--- src/rtl/block_rom_arbiter.sv ---
// ---------------------------------------------------------------------------
// block_rom_arbiter
//
// Two-port read arbiter in front of three shared sprite colour-plane ROMs
// (R, G, B). Both ports share one address bus. At most one port is granted
// per cycle. The grant and the ROM address are registered on the same edge.
// rd_validN follows gntN one cycle later, which is when the ROM presents its
// registered output word.
//
// Arbitration: fixed priority, so port 0 wins a tie. When the optional
// ARB_STARVE_GUARD_EN macro is defined, a starvation counter forces a
// port 1 grant. This happens after port 1 has been denied STARVE_LIMIT
// consecutive times while requesting.
//
// Parameters
//   AW            sprite ROM address width
//   DW            width of one colour-plane ROM word
//   STARVE_LIMIT  denied cycles for port 1 before a forced grant (guard only)
//
// Ports
//   clk                          rising-edge clock
//   rst_n                        asynchronous active-low reset
//   req0 / addr0                 port 0 (stage renderer) request + address
//   req1 / addr1                 port 1 (sprite/HUD renderer) request + address
//   gnt0 / gnt1                  registered grants, one-hot or zero
//   rom_addr                     registered address to the R/G/B ROMs
//   rom_dataR/G/B                ROM outputs, one cycle after rom_addr
//   rd_data                      {rom_dataR, rom_dataG, rom_dataB}, combinational
//   rd_valid0 / rd_valid1        rd_data belongs to that port this cycle
//
// Configuration macro: ARB_STARVE_GUARD_EN
// ---------------------------------------------------------------------------
module block_rom_arbiter #(
    parameter int AW           = 7,
    parameter int DW           = 32,
    parameter int STARVE_LIMIT = 8
) (
    input  logic            clk,
    input  logic            rst_n,
    input  logic            req0,
    input  logic [AW-1:0]   addr0,
    input  logic            req1,
    input  logic [AW-1:0]   addr1,
    output logic            gnt0,
    output logic            gnt1,
    output logic [AW-1:0]   rom_addr,
    input  logic [DW-1:0]   rom_dataR,
    input  logic [DW-1:0]   rom_dataG,
    input  logic [DW-1:0]   rom_dataB,
    output logic [3*DW-1:0] rd_data,
    output logic            rd_valid0,
    output logic            rd_valid1
);

    logic          w_force1;
    logic          w_sel0;
    logic          w_sel1;
    logic [AW-1:0] w_addr_nxt;
    logic          r_gnt0;
    logic          r_gnt1;
    logic [AW-1:0] r_rom_addr;
    logic          r_vld0;
    logic          r_vld1;

`ifdef ARB_STARVE_GUARD_EN
    localparam int CNT_W = $clog2(STARVE_LIMIT + 1);

    logic [CNT_W-1:0] r_starve_cnt;

    // Port 1 is forced through once it has been denied STARVE_LIMIT times in a row
    assign w_force1 = req1 && (r_starve_cnt == CNT_W'(STARVE_LIMIT));

    // Starvation counter: clears on a port 1 grant or an idle port 1; saturates
    always_ff @(posedge clk or negedge rst_n) begin
        if (!rst_n) begin
            r_starve_cnt <= {CNT_W{1'b0}};
        end else if (!req1 || w_sel1) begin
            r_starve_cnt <= {CNT_W{1'b0}};
        end else if (r_starve_cnt != CNT_W'(STARVE_LIMIT)) begin
            r_starve_cnt <= r_starve_cnt + {{(CNT_W-1){1'b0}}, 1'b1};
        end else begin
            r_starve_cnt <= r_starve_cnt;
        end
    end
`else
    assign w_force1 = 1'b0;
`endif

    // Grant selection and next ROM address; address holds when nobody is granted
    always_comb begin
        w_sel0     = 1'b0;
        w_sel1     = 1'b0;
        w_addr_nxt = r_rom_addr;
        if (w_force1) begin
            w_sel1     = 1'b1;
            w_addr_nxt = addr1;
        end else if (req0) begin
            w_sel0     = 1'b1;
            w_addr_nxt = addr0;
        end else if (req1) begin
            w_sel1     = 1'b1;
            w_addr_nxt = addr1;
        end else begin
            w_sel0     = 1'b0;
            w_sel1     = 1'b0;
        end
    end

    // Grant, address and valid pipeline; reset kills any in-flight valid
    always_ff @(posedge clk or negedge rst_n) begin
        if (!rst_n) begin
            r_gnt0     <= 1'b0;
            r_gnt1     <= 1'b0;
            r_rom_addr <= {AW{1'b0}};
            r_vld0     <= 1'b0;
            r_vld1     <= 1'b0;
        end else begin
            r_gnt0     <= w_sel0;
            r_gnt1     <= w_sel1;
            r_rom_addr <= w_addr_nxt;
            r_vld0     <= r_gnt0;
            r_vld1     <= r_gnt1;
        end
    end

    assign gnt0      = r_gnt0;
    assign gnt1      = r_gnt1;
    assign rom_addr  = r_rom_addr;
    assign rd_valid0 = r_vld0;
    assign rd_valid1 = r_vld1;
    assign rd_data   = {rom_dataR, rom_dataG, rom_dataB};

endmodule

--- config.mk ---
export PLATFORM = asap7
export DESIGN_NAME = block_rom_arbiter
export DESIGN_NICKNAME = d
export VERILOG_FILES = /design/src/rtl/block_rom_arbiter.sv
export SDC_FILE = /design/constraint.sdc
export NUM_CORES = 1
export LEC_CHECK = 0
export CAP_MARGIN = 20
export CORE_MARGIN = 1.5
export CORE_UTILIZATION = 50
export CORNER = BC
export CTS_BUF_LIST = BUFx16f_ASAP7_75t_R
export DETAILED_ROUTE_END_ITERATION = 8
export DONT_BUFFER_PORTS = 1
export PLACE_DENSITY_LB_ADDON = 0.3
export SLEW_MARGIN = 40
export SYNTH_ARGS = -nofsm -noshare
export SYNTH_HDL_FRONTEND = slang
export SYNTH_SLANG_ARGS = --single-unit
--- constraint.sdc ---
# times in ps, capacitances in fF
create_clock -name clk -period 80 [get_ports clk]
set_input_delay 12 -clock clk [delete_from_list [all_inputs] [get_ports clk]]
set_output_delay 12 -clock clk [all_outputs]
set_load 10 [all_outputs]
==> results of run 1 <==
routing by layer:
layer | global-route usage, % | vias to the layer above | wire, um | share of wire, %
M4 | 4.11 | 127 | 52 | 17
M3 | 6.40 | 60 | 84 | 27
M2 | 7.64 | 323 | 80 | 26
M5 | 3.58 | 66 | 54 | 17
M7 | 0 | - | 0 | 0
M6 | 6.76 | 0 | 38 | 12
M1 | - | 252 | - | -
critical path, delay by kind of cell (launching register included):
kind | cells | cell delay, ps
buffers and inverters | 2 | 28
DFF | 1 | 41
final cells by class:
type	instances	area (um2)	area share, %
clock buffer	3	0.962	6.88
multi-input combinational	29	3.08	22.0
sequential	11	4.17	29.8
clock inverter	1	0.0437	0.313
timing repair buffer	37	3.47	24.8
tie	11	0.481	3.44
inverter	13	0.671	4.80
tap	38	1.11	7.92
Yosys cell counts, drive strengths merged:
| master | n |
|---|---|
| BUF | 97 |
| INV | 13 |
| DFFASRHQN | 11 |
| AND2 | 8 |
| NOR2 | 5 |
| OA21 | 5 |
| OR3 | 5 |
| AO31 | 2 |
| NAND2 | 2 |
| OR2 | 2 |
| TIEHI | 1 |
metrics by stage:
step | power [mW] | utilization, % | instances | hold WS, ps
2_1_floorplan | 0.765 | - | 161 | -4.90
3_3_place_gp | 0.356 | 38.6 | 111 | -4.57
3_5_place_dp | 0.357 | 38.6 | 111 | -4.54
4_1_cts | 0.847 | 49.1 | 140 | 0.0445
5_1_grt | 0.867 | 50.0 | 143 | 0.892
6_report | 0.847 | 50.0 | 143 | 1.40
cells by family after synthesis:
kind of cell | synth area share [%]
other cells | 0.289
flops | 27.6
simple gates | 13.9
buf+inv | 51.8
compound gates | 6.45
final timing paths:
path	start	to	slack, ps	depth (start not counted)
max in group asynchronous	rst_n	rom_addr[3]$_DFFE_PN0P_	60	3
hold / removal	req1	rom_addr[0]$_DFFE_PN0P_	1	3
setup / recovery	rom_addr[5]$_DFFE_PN0P_	rom_addr[5]	-30	2
min in group asynchronous	rst_n	rd_valid0$_DFF_PN0_	10	3
setup reg to reg	rom_addr[4]$_DFFE_PN0P_	rom_addr[4]$_DFFE_PN0P_	-25	4
hold reg to reg	gnt0$_DFF_PN0_	rd_valid0$_DFF_PN0_	35	1
state kept, by name, indices dropped and copies added, names as in the netlist:
name       flops
gnt1           1
rd_valid1      1
rd_valid0      1
rom_addr       7
gnt0           1
power groups by stage:
stage          Combinational, mW  Sequential, mW  Clock, mW
3_3_place_gp               0.158           0.198          0
6_report                   0.206           0.195      0.446
2_1_floorplan              0.568           0.197          0
4_1_cts                    0.204           0.195      0.448
3_5_place_dp               0.158           0.199          0
5_1_grt                    0.214           0.196      0.458
what timing repair did:
item                                    in CTS  in global routing
resized for setup                            2                  0
hold endpoints to repair                    20                  2
endpoints found under the setup margin      18                 18
hold buffers                                18                  2
setup buffers                                7                  1
pin swaps                                    0                  1
==> impl_metrics.tcl, run 1 <==
set metrics [dict create \
    routed_wirelength_normalized_by_instance_count_um 2.17 \
    post-dp-hpwl_um 229 \
    netSwitchingFraction_pct 26.0 \
    setup_repair_after_global_routing_missed_its_margin "true" \
    power_density_over_the_cells_nw_per_um2 60600 \
    min_path_type "input port to flip-flop" \
    final_net_count 220 \
    slew_viol_final 0 \
    floorplan.die_area_um2 72.3 \
    p_sw_mw 0.220 \
    route.detailed.vias_per_inst 5.79 \
    power.ir.vdd_worst_v 0.0285 \
    final.setup.worst_slack_ps -29.7 \
    fillerInstances 144 \
    final_antenna_net_count 0 \
    critical_setup_path_kind "flip-flop to output pin" \
    clock_tree.buffer_depth 2 \
    yosys_warnings 1 \
    end_kind "output pin" \
    grt.overflow.total 0 \
    outcome "finished, violations left" \
    power_frac_seq_pct 23.0 \
    cts.root.buffer_cell "BUFx16f" \
    clkSlewWorstSetupHoldPaths_ps 6 \
    preCtsSetupSlack_ps -12.9 \
    setup.worst_path.start_class "flip-flop" \
    die_height_um 8.50 \
    netlist-cell-type-count 14 \
    drive_above_1_share_pct 59.0 \
    gp_congestion 0.491 \
    via_count_of_the_first_global_routing_pass 782 \
    placed_area_um2 10.8 \
    synth_largest_area_cell "BUFx2" \
    syn2layout_area_growth_pct -7.61 \
    critical_path.cell_chain "INVx1, BUFx6f" \
    ys_top_cells_by_area "BUFx2 (46%), DFFASRHQNx1 (28%), INVx1 (3.5%)" \
    firstDrtPassIters 2 \
    setup-tns-final_ps -460 \
    p_comb_share_pct 24.4 \
    synth-seq-cells 11 \
    route.vias.total 828 \
    final_cell_area_um2 14.0 \
    globalRouteTotalUtil_pct 5.04 \
    cp_max_fo 2 \
    tritoncts_clock_tree "built" \
    boundaryPins 221 \
    timing.final.crit_period_ps 110 \
    drt-total-wl_um 310 \
    power.share.clock_pct 52.6 \
    io_buffers 0 \
    max_slew_margin_pct 84.8 \
    coreArea_um2 28.0 \
    drv.max_cap_violation_count 0 \
    wire_length_of_the_first_global_routing_pass_um 428 \
    cpMaxStageDelayCell "DFFASRHQNx1" \
    cell_internal_pwr_mw 0.627 \
    final.setup_skew_ps 0.788 \
    die_width_um 8.50 \
    seq_area_frac_synth_pct 27.6 \
    synth_area_per_cell_um2 0.100 \
    insertion_delay_ps 27 \
    detail_route.drc_violations 0 \
    cts_inserted_buffers 3 \
    layout_commonest_cell "BUFx2" \
    clkSinkCount 11 \
    post_synthesis_instance_total 151 \
    mostFrequentLayoutCells "BUFx2 (20), DFFASRHQNx1 (11), TIEHIx1 (11)" \
    max_freq_ghz 9.12 \
    finalSetupViolCount 18 \
    final_worst_path_cycle_share_pct 137 \
    max_stage_delay_ps 41 \
    synth_top_area_share_pct 46.2 \
    synth_area_um2 15.1 \
    insertedDiodeCount 0 \
    num_rows 19 \
    power.leakage_nw 7.75 \
    h_tree_lvls 1 \
    crit_required_ps 68 \
    max_slew.worst_pin.slew_ps 48.7 \
    initial_utilization_pct 54.1 \
    cp_data_arrival_time_ps 98 \
    hold_violations 0 \
    largest_net_degree_at_the_start_of_global_routing 13 \
    violations "negative setup slack" \
    drt-initial-drc-count 4 \
]
Power figures use the tool's default switching activity.
==> run 2, diff against run 1 <==
--- a/config.mk
+++ b/config.mk
@@ -7,12 +7,13 @@
 export LEC_CHECK = 0
 export CAP_MARGIN = 20
 export CORE_MARGIN = 1.5
-export CORE_UTILIZATION = 50
+export CORE_UTILIZATION = 45
 export CORNER = BC
 export CTS_BUF_LIST = BUFx16f_ASAP7_75t_R
 export DETAILED_ROUTE_END_ITERATION = 8
 export DONT_BUFFER_PORTS = 1
 export PLACE_DENSITY_LB_ADDON = 0.3
+export SKIP_CTS_REPAIR_TIMING = 1
 export SLEW_MARGIN = 40
 export SYNTH_ARGS = -nofsm -noshare
 export SYNTH_HDL_FRONTEND = slang
==> impl_metrics.tcl, run 2 (synthesis gave the netlist of run 1 again) <==
set metrics [dict create \
    outcome "finished, violations left" \
    violations "negative setup slack" \
    power.share.clock_pct 53.1 \
    place_inst 115 \
    grt.busiest_layer "M2" \
    number_of_flip_flops_under_the_largest_register_name 7 \
    utilization_pct 42.2 \
    final.setup_skew_ps 0.671 \
    grt.overflow.total 0 \
    timing.final.crit_period_ps 112 \
    clock_tree.buffer_depth 2 \
    final_worst_path_cycle_share_pct 140 \
    end_kind "output pin" \
    wire_length_of_the_first_global_routing_pass_um 375 \
    cp_data_arrival_time_ps 100 \
    total_power_mw 0.840 \
    cts_inserted_buffers 3 \
    preCtsSetupSlack_ps -13.0 \
    crit_path_launch "rom_addr[5]$_DFFE_PN0P_" \
    crit_path_end "rom_addr[5]" \
    globalRoutem2Util_pct 5.76 \
    final.setup.worst_slack_ps -32.2 \
    num_rows 21 \
    power_frac_seq_pct 23.3 \
    p_comb_share_pct 23.6 \
    globalRouteTotalUtil_pct 4.11 \
    final_net_count 217 \
    routed_wirelength_normalized_by_instance_count_um 2.02 \
    max_freq_ghz 8.91 \
    die_width_um 8.80 \
    detail_route.drc_violations 0 \
    tritoncts_clock_tree "built" \
    max_stage_delay_ps 43 \
    initial_utilization_pct 46.2 \
    regToRegSetupSlack_ps -24 \
    via_count_of_the_first_global_routing_pass 661 \
    critical_path.cell_chain "INVx1, BUFx6f" \
    syn2layout_area_growth_pct -8.57 \
    gp_congestion 0.484 \
    drive_above_1_share_pct 57.8 \
    io_buffers 0 \
    finalSetupViolCount 18 \
    crit_required_ps 68 \
    setup_repair_after_global_routing_missed_its_margin "true" \
    netSwitchingFraction_pct 26.1 \
    max_slew_margin_pct 85.0 \
    min_path_type "input port to flip-flop" \
    insertedDiodeCount 0 \
    max_slew.worst_pin.slew_ps 48.2 \
    die_height_um 8.80 \
    floorplan.die_area_um2 77.4 \
    global_route.usage.m3_pct 4.57 \
    layout.cells.non_filler 144 \
    crit-reg2reg-launch "rom_addr[1]$_DFFE_PN0P_" \
    route.detailed.vias_per_inst 5.66 \
    firstDrtPassIters 2 \
    largest_net_degree_at_the_start_of_global_routing 13 \
    cp.depth 2 \
    timing.critical_path.max_delay_family "flip-flops" \
    critical_setup_path_kind "flip-flop to output pin" \
    coreArea_um2 32.8 \
    insertion_delay_ps 27 \
    route.vias.total 815 \
    min_delay_path_depth 3 \
    drt-total-wl_um 291 \
    h_tree_lvls 1 \
    mostFrequentLayoutCells "BUFx2 (20), DFFASRHQNx1 (11), TIEHIx1 (11)" \
    power_density_over_the_cells_nw_per_um2 60700 \
    slew_viol_final 0 \
    p_sw_mw 0.219 \
    cp_max_fo 2 \
    timing.reg2reg.worst_path_depth 4 \
    final_antenna_net_count 0 \
    terminus_of_the_critical_flop_to_flop_path "rom_addr[1]$_DFFE_PN0P_" \
    power.ir.vdd_worst_v 0.0492 \
    power.leakage_nw 7.55 \
    drt-initial-drc-count 9 \
    layout_commonest_cell "BUFx2" \
    clkSinkCount 11 \
    critical_path.n_buffers_inverters 2 \
    grt.m4_usage_pct 5.16 \
    boundaryPins 221 \
    drv.max_cap_violation_count 0 \
    cts.root.buffer_cell "BUFx16f" \
    clkSlewWorstSetupHoldPaths_ps 6 \
    hold_violations 0 \
    setup.worst_path.start_class "flip-flop" \
    cpMaxStageDelayCell "DFFASRHQNx1" \
    post-dp-hpwl_um 228 \
    cell_internal_pwr_mw 0.621 \
]
==> run 2: tightest hold or removal path: cells and delay by family <==
kind            cells  cell delay (ps)
buf+inv             1                5
simple gates        1                7
compound gates      1               14
==> run 2: layer usage <==
layer | wire, um | vias up
M7 | 0 | -
M6 | 22 | 0
M5 | 57 | 48
M4 | 60 | 142
M3 | 76 | 55
M2 | 75 | 324
M1 | - | 246
==> run 2: power groups by stage <==
stage | clock, mW | combinational [mW] | sequential [mW]
after CTS | 0.447 | 0.158 | 0.197
after detailed placement | 0 | 0.158 | 0.199
final | 0.446 | 0.199 | 0.195
after global placement | 0 | 0.158 | 0.198
after floorplan | 0 | 0.568 | 0.197
after global routing | 0.460 | 0.205 | 0.196
==> run 2: layout make-up <==
cell class	instances	area, um2
clock buffer	3	0.962
clock inverter	1	0.0437
fill	163	18.9
inverter	13	0.671
multi-input combinational	29	3.08
sequential	11	4.17
tap	42	1.22
tie	11	0.481
timing repair buffer	34	3.21
==> run 2: how the worst min path moves through the flow <==
stage,start,end,slack (ps)
after global routing,req1,rom_addr[2]$_DFFE_PN0P_,0.8
after CTS,rst_n,rom_addr[3]$_DFFE_PN0P_,-34
final,req1,rom_addr[2]$_DFFE_PN0P_,1
after global placement,rst_n,rom_addr[6]$_DFFE_PN0P_,-5
after floorplan,rst_n,gnt0$_DFF_PN0_,-5
after detailed placement,rst_n,rd_valid1$_DFF_PN0_,-5
==> run 2: stage by stage <==
stage | hold WS, ps | instance area [um2] | setup TNS (ps)
floorplan | -4.90 | 15.6 | -103
global placement | -4.59 | 10.9 | -98.5
detailed placement | -4.60 | 10.9 | -105
CTS | -33.7 | 11.9 | -419
global route | 0.815 | 13.8 | -498
finish | 1.45 | 13.8 | -444
==> run 3, diff against run 2 <==
==> constraint.sdc (replaced) <==
# times in ps, capacitances in fF
create_clock -name clk -period 80 [get_ports clk]
set_input_delay 4 -clock clk [delete_from_list [all_inputs] [get_ports clk]]
set_output_delay 4 -clock clk [all_outputs]
set_load 10 [all_outputs]
==> impl_metrics.tcl, run 3 (synthesis gave the netlist of run 1 again) <==
set metrics [dict create \
    route.vias.total 826 \
    final.setup_skew_ps 0.0683 \
    firstDrtPassIters 3 \
    coreArea_um2 32.8 \
    layout_commonest_cell "BUFx2" \
    setup-tns-final_ps -358 \
    crit_required_ps 76 \
    hold_violations 0 \
    tritoncts_clock_tree "built" \
    cp_data_arrival_time_ps 106 \
    drt-total-wl_um 300 \
    route.detailed.vias_per_inst 5.47 \
    gp_congestion 0.498 \
    wire_length_of_the_first_global_routing_pass_um 382 \
    violations "negative setup slack" \
    place_inst 119 \
    clkSinkCount 11 \
    die_width_um 8.80 \
    clkSlewWorstSetupHoldPaths_ps 6 \
    initial_utilization_pct 46.2 \
    number_of_flip_flops_under_the_largest_register_name 7 \
    finalSetupViolCount 18 \
    via_count_of_the_first_global_routing_pass 726 \
    drive_above_1_share_pct 60.6 \
    area_of_combinational_cells_with_multiple_inputs_um2 3.08 \
    slew_viol_final 0 \
    setup.worst_path.start_class "flip-flop" \
    utilization_pct 44.2 \
    globalRouteTotalUtil_pct 4.17 \
    cts_inserted_buffers 3 \
    num_rows 21 \
    largest_net_degree_at_the_start_of_global_routing 13 \
    routed_wirelength_normalized_by_instance_count_um 1.99 \
    setup_repair_after_global_routing_missed_its_margin "true" \
    sequential_cell_area_um2 4.17 \
    floorplan.die_area_um2 77.4 \
    boundaryPins 221 \
    layout.cells.non_filler 151 \
    h_tree_lvls 1 \
    timing.final.crit_period_ps 110 \
    power.leakage_nw 8.02 \
    drv.max_cap_violation_count 0 \
    cp_max_fo 2 \
    max_stage_delay_ps 41 \
    cpMaxStageDelayCell "DFFASRHQNx1" \
    final_net_count 224 \
    power_density_over_the_cells_nw_per_um2 59200 \
    insertion_delay_ps 27 \
    io_buffers 0 \
    final_antenna_net_count 0 \
    critical_path.cell_chain "BUFx3, INVx2, BUFx6f" \
    max_slew.worst_pin.slew_ps 49.4 \
    timing.critical_path.max_delay_family "flip-flops" \
    die_height_um 8.80 \
    min_path_type "input port to flip-flop" \
    detail_route.drc_violations 0 \
    syn2layout_area_growth_pct -4.34 \
    grt.overflow.total 0 \
    outcome "finished, violations left" \
    clock_tree.buffer_depth 2 \
    critical_setup_path_kind "flip-flop to output pin" \
    max_freq_ghz 9.08 \
    end_kind "output pin" \
    insertedDiodeCount 0 \
    drt-initial-drc-count 14 \
    final_worst_path_cycle_share_pct 138 \
    power.ir.vdd_worst_v 0.0298 \
    fillerInstances 165 \
    cts.root.buffer_cell "BUFx16f" \
    mostFrequentLayoutCells "BUFx2 (24), DFFASRHQNx1 (11), TIEHIx1 (11), BUFx6f (11), INVx1 (9)" \
    critical_path.n_buffers_inverters 3 \
    post-dp-hpwl_um 226 \
    final.setup.worst_slack_ps -30.1 \
    max_slew_margin_pct 84.5 \
]
[run 3: worst reg2reg max path, stage by stage, from the launching register on]
cell,delay [ps]
DFFASRHQNx1,41
BUFx3,17
NOR2x1,6
OR3x1,11
OA21x2,15
[run 3: final timing paths]
kind / startpoint / endpoint / slack, ps / cells past startpoint
max: rom_addr[5]$_DFFE_PN0P_ / rom_addr[5] / -30 / 3
min: req0 / rom_addr[0]$_DFFE_PN0P_ / 0.001 / 2
max reg2reg: rom_addr[5]$_DFFE_PN0P_ / rom_addr[5]$_DFFE_PN0P_ / -24 / 4
min reg2reg: gnt0$_DFF_PN0_ / rd_valid0$_DFF_PN0_ / 35 / 1
max in group asynchronous: rst_n / rom_addr[3]$_DFFE_PN0P_ / 68 / 3
min in group asynchronous: rst_n / rd_valid0$_DFF_PN0_ / 2 / 3
[run 3: layout make-up]
class / instances / share of cell area [%]
inverters: 13 / 4.43
repair buffers: 41 / 26.8
tie cells: 11 / 3.32
multi-input cells: 29 / 21.2
flip-flops and latches: 11 / 28.8
clock inverters: 1 / 0.302
clock buffers: 3 / 6.65
well taps: 42 / 8.46
[run 3: metal layers]
metal	global-route usage [%]	vias up	wire length, um
M7	0	-	0
M6	3.47	0	18
M5	4.27	48	54
M4	4.89	148	59
M3	5.14	57	87
M2	5.27	313	80
M1	-	260	-
[run 3: through the flow]
| step | setup slack, ps | cell area, um2 | hold WS, ps | total power, mW |
|---|---|---|---|---|
| 3_3_place_gp | -12.3 | 11.3 | -12.6 | 0.370 |
| 6_report | -30.1 | 14.5 | 0.00116 | 0.857 |
| 5_1_grt | -33.3 | 14.5 | 0.222 | 0.878 |
| 4_1_cts | -37.0 | 12.3 | -42.0 | 0.817 |
| 3_5_place_dp | -12.9 | 11.3 | -12.6 | 0.371 |
| 2_1_floorplan | -10.6 | 15.6 | -12.9 | 0.764 |
[run 3: report_power, final]
part | internal, mW | switching (mW)
registers | 0.185 | 0.00946
clock network | 0.344 | 0.101
logic | 0.106 | 0.112
total | 0.634 | 0.222
